--- src/rtl/ex_mem_pkg.sv ---
//==============================================================================
// Module : ex_mem_pkg
// Brief  : Shared types, control-bit indices and default widths for EX/MEM.
// Rev    : 1.0
//==============================================================================
`default_nettype none

package ex_mem_pkg;

    localparam int DEF_DATA_W = 64;
    localparam int DEF_ADDR_W = 64;
    localparam int DEF_REG_W  = 5;
    localparam int CTRL_W     = 5;

    localparam int CTRL_BRANCH    = 0;
    localparam int CTRL_MEM_READ  = 1;
    localparam int CTRL_MEM_WRITE = 2;
    localparam int CTRL_MEM_TO_REG = 3;
    localparam int CTRL_REG_WRITE = 4;

    typedef struct packed {
        logic reg_write;
        logic mem_to_reg;
        logic mem_write;
        logic mem_read;
        logic branch;
    } ex_mem_ctrl_t;

endpackage

`default_nettype wire

--- src/rtl/ex_mem_slot.sv ---
//==============================================================================
// Module : ex_mem_slot
// Brief  : One EX/MEM payload register set with load / clear / hold.
// Rev    : 1.0
//==============================================================================
`default_nettype none

module ex_mem_slot
    import ex_mem_pkg::*;
#(
    parameter int DATA_W = DEF_DATA_W,
    parameter int ADDR_W = DEF_ADDR_W,
    parameter int REG_W  = DEF_REG_W
) (
    input  logic              clock,
    input  logic              reset,
    input  logic              load,
    input  logic              clear,
    input  logic [REG_W-1:0]  in_rt,
    input  logic [DATA_W-1:0] in_data2,
    input  logic [CTRL_W-1:0] in_ctrl,
    input  logic [ADDR_W-1:0] in_br_target,
    input  logic              in_zero,
    input  logic [DATA_W-1:0] in_alu_result,
    input  logic              in_pc_src,
    output logic              out_valid,
    output logic [REG_W-1:0]  out_rt,
    output logic [DATA_W-1:0] out_data2,
    output logic [CTRL_W-1:0] out_ctrl,
    output logic [ADDR_W-1:0] out_br_target,
    output logic              out_zero,
    output logic [DATA_W-1:0] out_alu_result,
    output logic              out_pc_src
);

    logic              valid_q,      valid_d;
    logic [REG_W-1:0]  rt_q,         rt_d;
    logic [DATA_W-1:0] data2_q,      data2_d;
    ex_mem_ctrl_t      ctrl_q,       ctrl_d;
    logic [ADDR_W-1:0] br_target_q,  br_target_d;
    logic              zero_q,       zero_d;
    logic [DATA_W-1:0] alu_result_q, alu_result_d;
    logic              pc_src_q,     pc_src_d;

    // Clear wins over load so a squashed slot can never carry live enables.
    always_comb begin
        valid_d      = valid_q;
        rt_d         = rt_q;
        data2_d      = data2_q;
        ctrl_d       = ctrl_q;
        br_target_d  = br_target_q;
        zero_d       = zero_q;
        alu_result_d = alu_result_q;
        pc_src_d     = pc_src_q;
        if (clear) begin
            valid_d  = 1'b0;
            ctrl_d   = '0;
            pc_src_d = 1'b0;
        end else if (load) begin
            valid_d      = 1'b1;
            rt_d         = in_rt;
            data2_d      = in_data2;
            ctrl_d       = ex_mem_ctrl_t'(in_ctrl);
            br_target_d  = in_br_target;
            zero_d       = in_zero;
            alu_result_d = in_alu_result;
            pc_src_d     = in_pc_src;
        end
    end

    always_ff @(posedge clock) begin
        if (reset) begin
            valid_q      <= 1'b0;
            rt_q         <= '0;
            data2_q      <= '0;
            ctrl_q       <= '0;
            br_target_q  <= '0;
            zero_q       <= 1'b0;
            alu_result_q <= '0;
            pc_src_q     <= 1'b0;
        end else begin
            valid_q      <= valid_d;
            rt_q         <= rt_d;
            data2_q      <= data2_d;
            ctrl_q       <= ctrl_d;
            br_target_q  <= br_target_d;
            zero_q       <= zero_d;
            alu_result_q <= alu_result_d;
            pc_src_q     <= pc_src_d;
        end
    end

    assign out_valid      = valid_q;
    assign out_rt         = rt_q;
    assign out_data2      = data2_q;
    assign out_ctrl       = ctrl_q;
    assign out_br_target  = br_target_q;
    assign out_zero       = zero_q;
    assign out_alu_result = alu_result_q;
    assign out_pc_src     = pc_src_q;

endmodule

`default_nettype wire

--- src/rtl/ex_mem_pipe_reg.sv ---
//==============================================================================
// Module : ex_mem_pipe_reg
// Brief  : EX/MEM pipeline register with valid/ready, stall, flush and a
//          registered branch decision. Define EXMEM_SKID_EN for a one-entry
//          skid buffer with a registered in_ready.
// Rev    : 1.0
//==============================================================================
`default_nettype none

module ex_mem_pipe_reg
    import ex_mem_pkg::*;
#(
    parameter int DATA_W = DEF_DATA_W,
    parameter int ADDR_W = DEF_ADDR_W,
    parameter int REG_W  = DEF_REG_W
) (
    input  logic              clock,
    input  logic              reset,
    input  logic              flush,
    input  logic              in_valid,
    output logic              in_ready,
    input  logic [REG_W-1:0]  in_rt,
    input  logic [DATA_W-1:0] in_data2,
    input  logic [CTRL_W-1:0] in_ctrl,
    input  logic [ADDR_W-1:0] in_br_target,
    input  logic              in_zero,
    input  logic [DATA_W-1:0] in_alu_result,
    output logic              out_valid,
    input  logic              out_ready,
    output logic [REG_W-1:0]  out_rt,
    output logic [DATA_W-1:0] out_data2,
    output logic [CTRL_W-1:0] out_ctrl,
    output logic [ADDR_W-1:0] out_br_target,
    output logic              out_zero,
    output logic [DATA_W-1:0] out_alu_result,
    output logic              out_pc_src
);

    logic w_in_fire;
    logic w_out_fire;
    logic w_in_pc_src;
    logic w_main_load;
    logic w_main_clear;

    logic [REG_W-1:0]  w_main_rt;
    logic [DATA_W-1:0] w_main_data2;
    logic [CTRL_W-1:0] w_main_ctrl;
    logic [ADDR_W-1:0] w_main_br_target;
    logic              w_main_zero;
    logic [DATA_W-1:0] w_main_alu_result;
    logic              w_main_pc_src;

    assign w_in_fire   = in_valid & in_ready;
    assign w_out_fire  = out_valid & out_ready;
    assign w_in_pc_src = in_ctrl[CTRL_BRANCH] & in_zero;

`ifdef EXMEM_SKID_EN
    logic              w_skid_valid;
    logic              w_skid_load;
    logic              w_skid_clear;
    logic              w_main_open;
    logic [REG_W-1:0]  w_skid_rt;
    logic [DATA_W-1:0] w_skid_data2;
    logic [CTRL_W-1:0] w_skid_ctrl;
    logic [ADDR_W-1:0] w_skid_br_target;
    logic              w_skid_zero;
    logic [DATA_W-1:0] w_skid_alu_result;
    logic              w_skid_pc_src;

    // Ready depends only on skid occupancy, breaking the out_ready->in_ready path.
    assign in_ready     = ~w_skid_valid;
    assign w_main_open  = ~out_valid | out_ready;
    assign w_main_load  = w_main_open & (w_skid_valid | w_in_fire) & ~flush;
    assign w_main_clear = flush | (w_out_fire & ~w_skid_valid & ~w_in_fire);
    assign w_skid_load  = w_in_fire & out_valid & ~out_ready & ~flush;
    assign w_skid_clear = flush | (w_skid_valid & out_ready);

    assign w_main_rt         = w_skid_valid ? w_skid_rt         : in_rt;
    assign w_main_data2      = w_skid_valid ? w_skid_data2      : in_data2;
    assign w_main_ctrl       = w_skid_valid ? w_skid_ctrl       : in_ctrl;
    assign w_main_br_target  = w_skid_valid ? w_skid_br_target  : in_br_target;
    assign w_main_zero       = w_skid_valid ? w_skid_zero       : in_zero;
    assign w_main_alu_result = w_skid_valid ? w_skid_alu_result : in_alu_result;
    assign w_main_pc_src     = w_skid_valid ? w_skid_pc_src     : w_in_pc_src;

    ex_mem_slot #(
        .DATA_W (DATA_W),
        .ADDR_W (ADDR_W),
        .REG_W  (REG_W)
    ) u_skid (
        .clock          (clock),
        .reset          (reset),
        .load           (w_skid_load),
        .clear          (w_skid_clear),
        .in_rt          (in_rt),
        .in_data2       (in_data2),
        .in_ctrl        (in_ctrl),
        .in_br_target   (in_br_target),
        .in_zero        (in_zero),
        .in_alu_result  (in_alu_result),
        .in_pc_src      (w_in_pc_src),
        .out_valid      (w_skid_valid),
        .out_rt         (w_skid_rt),
        .out_data2      (w_skid_data2),
        .out_ctrl       (w_skid_ctrl),
        .out_br_target  (w_skid_br_target),
        .out_zero       (w_skid_zero),
        .out_alu_result (w_skid_alu_result),
        .out_pc_src     (w_skid_pc_src)
    );
`else
    assign in_ready     = ~out_valid | out_ready;
    assign w_main_load  = w_in_fire & ~flush;
    assign w_main_clear = flush | (w_out_fire & ~w_in_fire);

    assign w_main_rt         = in_rt;
    assign w_main_data2      = in_data2;
    assign w_main_ctrl       = in_ctrl;
    assign w_main_br_target  = in_br_target;
    assign w_main_zero       = in_zero;
    assign w_main_alu_result = in_alu_result;
    assign w_main_pc_src     = w_in_pc_src;
`endif

    ex_mem_slot #(
        .DATA_W (DATA_W),
        .ADDR_W (ADDR_W),
        .REG_W  (REG_W)
    ) u_main (
        .clock          (clock),
        .reset          (reset),
        .load           (w_main_load),
        .clear          (w_main_clear),
        .in_rt          (w_main_rt),
        .in_data2       (w_main_data2),
        .in_ctrl        (w_main_ctrl),
        .in_br_target   (w_main_br_target),
        .in_zero        (w_main_zero),
        .in_alu_result  (w_main_alu_result),
        .in_pc_src      (w_main_pc_src),
        .out_valid      (out_valid),
        .out_rt         (out_rt),
        .out_data2      (out_data2),
        .out_ctrl       (out_ctrl),
        .out_br_target  (out_br_target),
        .out_zero       (out_zero),
        .out_alu_result (out_alu_result),
        .out_pc_src     (out_pc_src)
    );

endmodule

`default_nettype wire

--- config.mk ---
export PLATFORM = ihp-sg13g2
export DESIGN_NAME = ex_mem_pipe_reg
export DESIGN_NICKNAME = d
export VERILOG_FILES = /design/src/rtl/ex_mem_pkg.sv /design/src/rtl/ex_mem_slot.sv /design/src/rtl/ex_mem_pipe_reg.sv
export SDC_FILE = /design/constraint.sdc
export NUM_CORES = 1
export LEC_CHECK = 0
export BUFFER_PORTS_ARGS = -buffer_cell sg13g2_buf_2
export CORE_MARGIN = 20
export CORE_UTILIZATION = 45
export DETAILED_ROUTE_END_ITERATION = 7
export PLACE_DENSITY = 0.74
export RECOVER_POWER = 100
export SYNTH_ARGS = -nofsm -noshare
export SYNTH_HDL_FRONTEND = slang
export SYNTH_SLANG_ARGS = --single-unit
--- constraint.sdc ---
create_clock -name clock -period 1.1 [get_ports clock]
set_input_delay 0.165 -clock clock [delete_from_list [all_inputs] [get_ports clock]]
set_output_delay 0.165 -clock clock [all_outputs]
set_load 0.05 [all_outputs]
==> results.md <==
| Metric | Reported |
|:---|:---|
| Outcome | complete, no violations |
| Bufs and invs on worst path | 4 |
| Clock tree from TritonCTS | done |
| Fraction of power consumed by combinational cells | 0.100 |
| Max-fanout violation count | 0 |
| Tightest Pin Transition | 0.342 ns |
| Number of synthesized register bits | 205 |
| Worst-path cell chain | nor2b_2 -> buf_8 -> inv_16 -> buf_16 -> buf_16 |
| Total routing usage reported by global routing | 0.109 |
| Critical path startpoint category | flop |
| Hold_buf cts | 0 |
| Largest fanout on the critical path | 7 |
| Inserted Clock Buffers | 31 |
| Slowest stage delay, CP | 0.19 ns |
| Floorplan die area | 57200 sq um |
| Highest metal layer with signal wires | Metal5 |
| Crit-path most repeated cell | sg13g2_buf_16 |
| Die W | 239 um |
| Total Power Consumption | 18.7 mW |
| Library cell used as clock root buffer | sg13g2_buf_8 |
| H-tree levels | 2 |
| Total of endpoints with negative setup slack in the final report | 0 |
| Final #Nets | 1901 |
| Vias | 9532 |
| Sw Ratio | 0.190 |
| Static leakage | 1020 nW |
| Share of power burned in registers | 0.566 |
| Worst-skew pair later-pin latency | 0.30 ns |
| Worst clock skew on the final layout | 0.00378 ns |
| Summed area of non-filler cells in the final layout | 24400 sq um |
| WP data arrival | 0.92 ns |
| Distinct cell type count of the synthesized netlist | 16 |
| Predominant post-synthesis flop cell | sg13g2_dfrbpq_1 |
| Peak supply drop | 0.0160 V |
| Share of Yosys cell area claimed by the top area cell type | 0.562 |
| Power per Cell Area | 768 nW/um^2 |
| Final routed wire length divided by cell count | 29.2 um |
| Min cycle time layout | 1.09 ns |
| Antenna violations before repair | 0 |
| Clock-pin slew on the worst setup and hold paths | 0.03 ns |
| Cell with the largest stage delay on the worst path | sg13g2_dfrbpq_2 |
| Maxcap violations | 0 |
| Number of global-route vias before repair | 9853 |
| Number of warnings printed during yosys synthesis | 1 |
| Share of layout cells above drive strength 1 | 0.208 |
| Wire length of the first global-routing pass | 72.8 mm |
| Highest achievable clock rate | 920 MHz |
| Critical path data required time | 0.94 ns |
| Count of pins on the block boundary | 414 |
| Standard-cell rows | 51 |
| Leading cell types by count after synthesis | 205 x sg13g2_a21oi_1, 205 x sg13g2_dfrbpq_1, 205 x sg13g2_o21ai_1, 203 x sg13g2_nand3_1, 67 x sg13g2_buf_8 |
| Pin count of the biggest net entering global routing | 9 |
| Metal4 Routed Length | 1.15 mm |
| Element type at the critical path end | output pin |
| Starting utilization of the core area | 0.466 |
| Sum of routed wire segments on Metal2 | 25.8 mm |
| Number of nets with antenna violations after detailed routing | 0 |
| Internal | 15.2 mW |
| Worst relative slew slack | 0.864 |
| Worst hold path type | input pin to flop |
| Area contributors post-synth | sg13g2_dfrbpq_1 56%, sg13g2_a21oi_1 10%, sg13g2_o21ai_1 10% |
| Total placed instance area | 23100 sq um |
| Routability cong. | 0.615 |
| Final-layout fill cell count | 2012 |
| Average cell area after synthesis | 19.0 sq um |
| Area of the mapped netlist | 17900 sq um |
| Cell type with the highest aggregate area in the netlist | sg13g2_dfrbpq_1 |
| Power share of the clock group | 0.334 |
| Number of max-slew violations in the final report | 0 |
| Number of remaining DRC errors | 0 |
| Final Cycle Share | 0.988 |
| DPL Wire Length | 40.5 mm |
| DRT Wirelength | 49.4 mm |
| Final Hold Violating Endpoints | 0 |
| Gr ovfl total | 0 |
| Syn Inst Count | 941 |
| Seq/Total Area, Yosys | 0.562 |
| Avg Vias per Cell | 5.63 |
| Clock tree sinks | 205 |
| Antenna cell count | 0 |
| Number of well-tap cells placed | 0 |
| Floorplan Core Area | 38300 sq um |
| Number of buffer cells added on primary ports | 413 |
| Die Y-Extent | 239 um |
| Detailed-routing iteration count for the pre-antenna-repair pass | 5 |
| Critical Setup Path Class | flop to output pin |
| Switch Pwr | 3.56 mW |
| Largest buffer count on any clock path | 3 |
| Drt initial violations | 629 |
| Area growth from synthesis to layout | 36.7% |
| Unrepaired setup endpoints after global routing | true |
| Metal3 WL post-DR | 22.5 mm |
| Cell class contributing the biggest share of worst-path delay | buffers and inverters |
[cell type report]
type | count | area (sq um) | share of cell area
inverters | 2 | 39.9 | 0.00163
multi-input cells | 619 | 5620 | 0.230
clock buffers | 34 | 1410 | 0.0578
repair buffers | 629 | 5820 | 0.238
flip-flops and latches | 205 | 10000 | 0.411
tie cells | 205 | 1490 | 0.0609
[path summary, 6_finish.rpt]
check                            start                        end  slack, ns  cells after the start
max                   u_main.out_valid                   in_ready       0.01                      5
min                       in_data2[28]       u_main.out_data2[28]       0.04                      3
max reg2reg           u_main.out_valid       u_main.out_data2[58]       0.04                      6
min reg2reg  u_main.out_alu_result[11]  u_main.out_alu_result[11]       0.30                      2
[registers in the layout (all words and copies together) (netlist names)]
register / cells
u_main.out_zero: 1
u_main.out_rt: 5
u_main.out_pc_src: 1
u_main.out_ctrl: 5
u_main.out_data2: 64
u_main.out_alu_result: 64
u_main.out_br_target: 64
u_main.out_valid: 1
[repair_timing]
| item | 4_1_cts | 5_1_grt |
|---|---|---|
| hold endpoints to repair | 0 | 0 |
| gates resized for setup | 14 | 28 |
| setup buffers | 4 | 6 |
| pin swaps | 0 | 5 |
| endpoints found under the setup margin | 4 | 98 |
| gates cloned | 0 | 0 |
[tightest hold or removal path, cell delays in order]
cell            delay, ns
sg13g2_buf_2         0.06
sg13g2_nand3_1       0.04
sg13g2_a21oi_1       0.05
[metrics by stage]
| step | setup slack (ns) | std cells | TNS, ns | hold WS (ns) | util |
|---|---|---|---|---|---|
| 2_1_floorplan | 0.0738 | 1145 | 0 | 0.272 | - |
| 3_3_place_gp | 0.0541 | 1650 | 0 | 0.290 | 0.603 |
| 3_5_place_dp | -0.00546 | 1651 | -0.00546 | 0.295 | 0.603 |
| 4_1_cts | -0.0254 | 1688 | -0.0254 | 0.0130 | 0.643 |
| 5_1_grt | -0.0550 | 1694 | -0.294 | 0.00439 | 0.637 |
| 6_report | 0.0132 | 1694 | 0 | 0.0365 | 0.637 |
[power groups by stage]
stage	clock network, mW	registers [mW]	logic [mW]
2_1_floorplan	0	11.2	0.701
3_3_place_gp	0	10.7	1.88
3_5_place_dp	0	10.7	1.90
4_1_cts	6.32	10.6	1.92
5_1_grt	6.57	10.6	2.01
6_report	6.26	10.6	1.88
[cell families (layout without fill, tap and decap cells)]
| kind of cell | after synthesis | count (layout) | share of synthesized area |
|---|---|---|---|
| other | 1 | 205 | 0.000406 |
| AOI/OAI and AO/OA | 410 | 410 | 0.208 |
| buffers and inverters | 116 | 665 | 0.122 |
| and+or+nand+nor | 209 | 209 | 0.107 |
| DFF | 205 | 205 | 0.562 |
[metal layers]
layer / vias up / global-route usage
Metal1: 4861 / -
Metal2: 4440 / 0.266
Metal3: 227 / 0.179
Metal4: 4 / 0.000754
Metal5: - / 0
[cells in the final DEF, fill, tap and decap left out]
| cell | n |
|---|---|
| sg13g2_a21oi_1 | 205 |
| sg13g2_buf_1 | 314 |
| sg13g2_buf_16 | 31 |
| sg13g2_buf_2 | 259 |
| sg13g2_buf_4 | 22 |
| sg13g2_buf_8 | 37 |
| sg13g2_dfrbpq_1 | 204 |
| sg13g2_dfrbpq_2 | 1 |
| sg13g2_inv_1 | 1 |
| sg13g2_inv_16 | 1 |
| sg13g2_nand2b_1 | 2 |
| sg13g2_nand3_1 | 203 |
| sg13g2_nand4_1 | 1 |
| sg13g2_nor2_1 | 1 |
| sg13g2_nor2b_2 | 2 |
| sg13g2_o21ai_1 | 205 |
| sg13g2_tiehi | 205 |
Note: power is estimated with default switching activity, not from simulation.
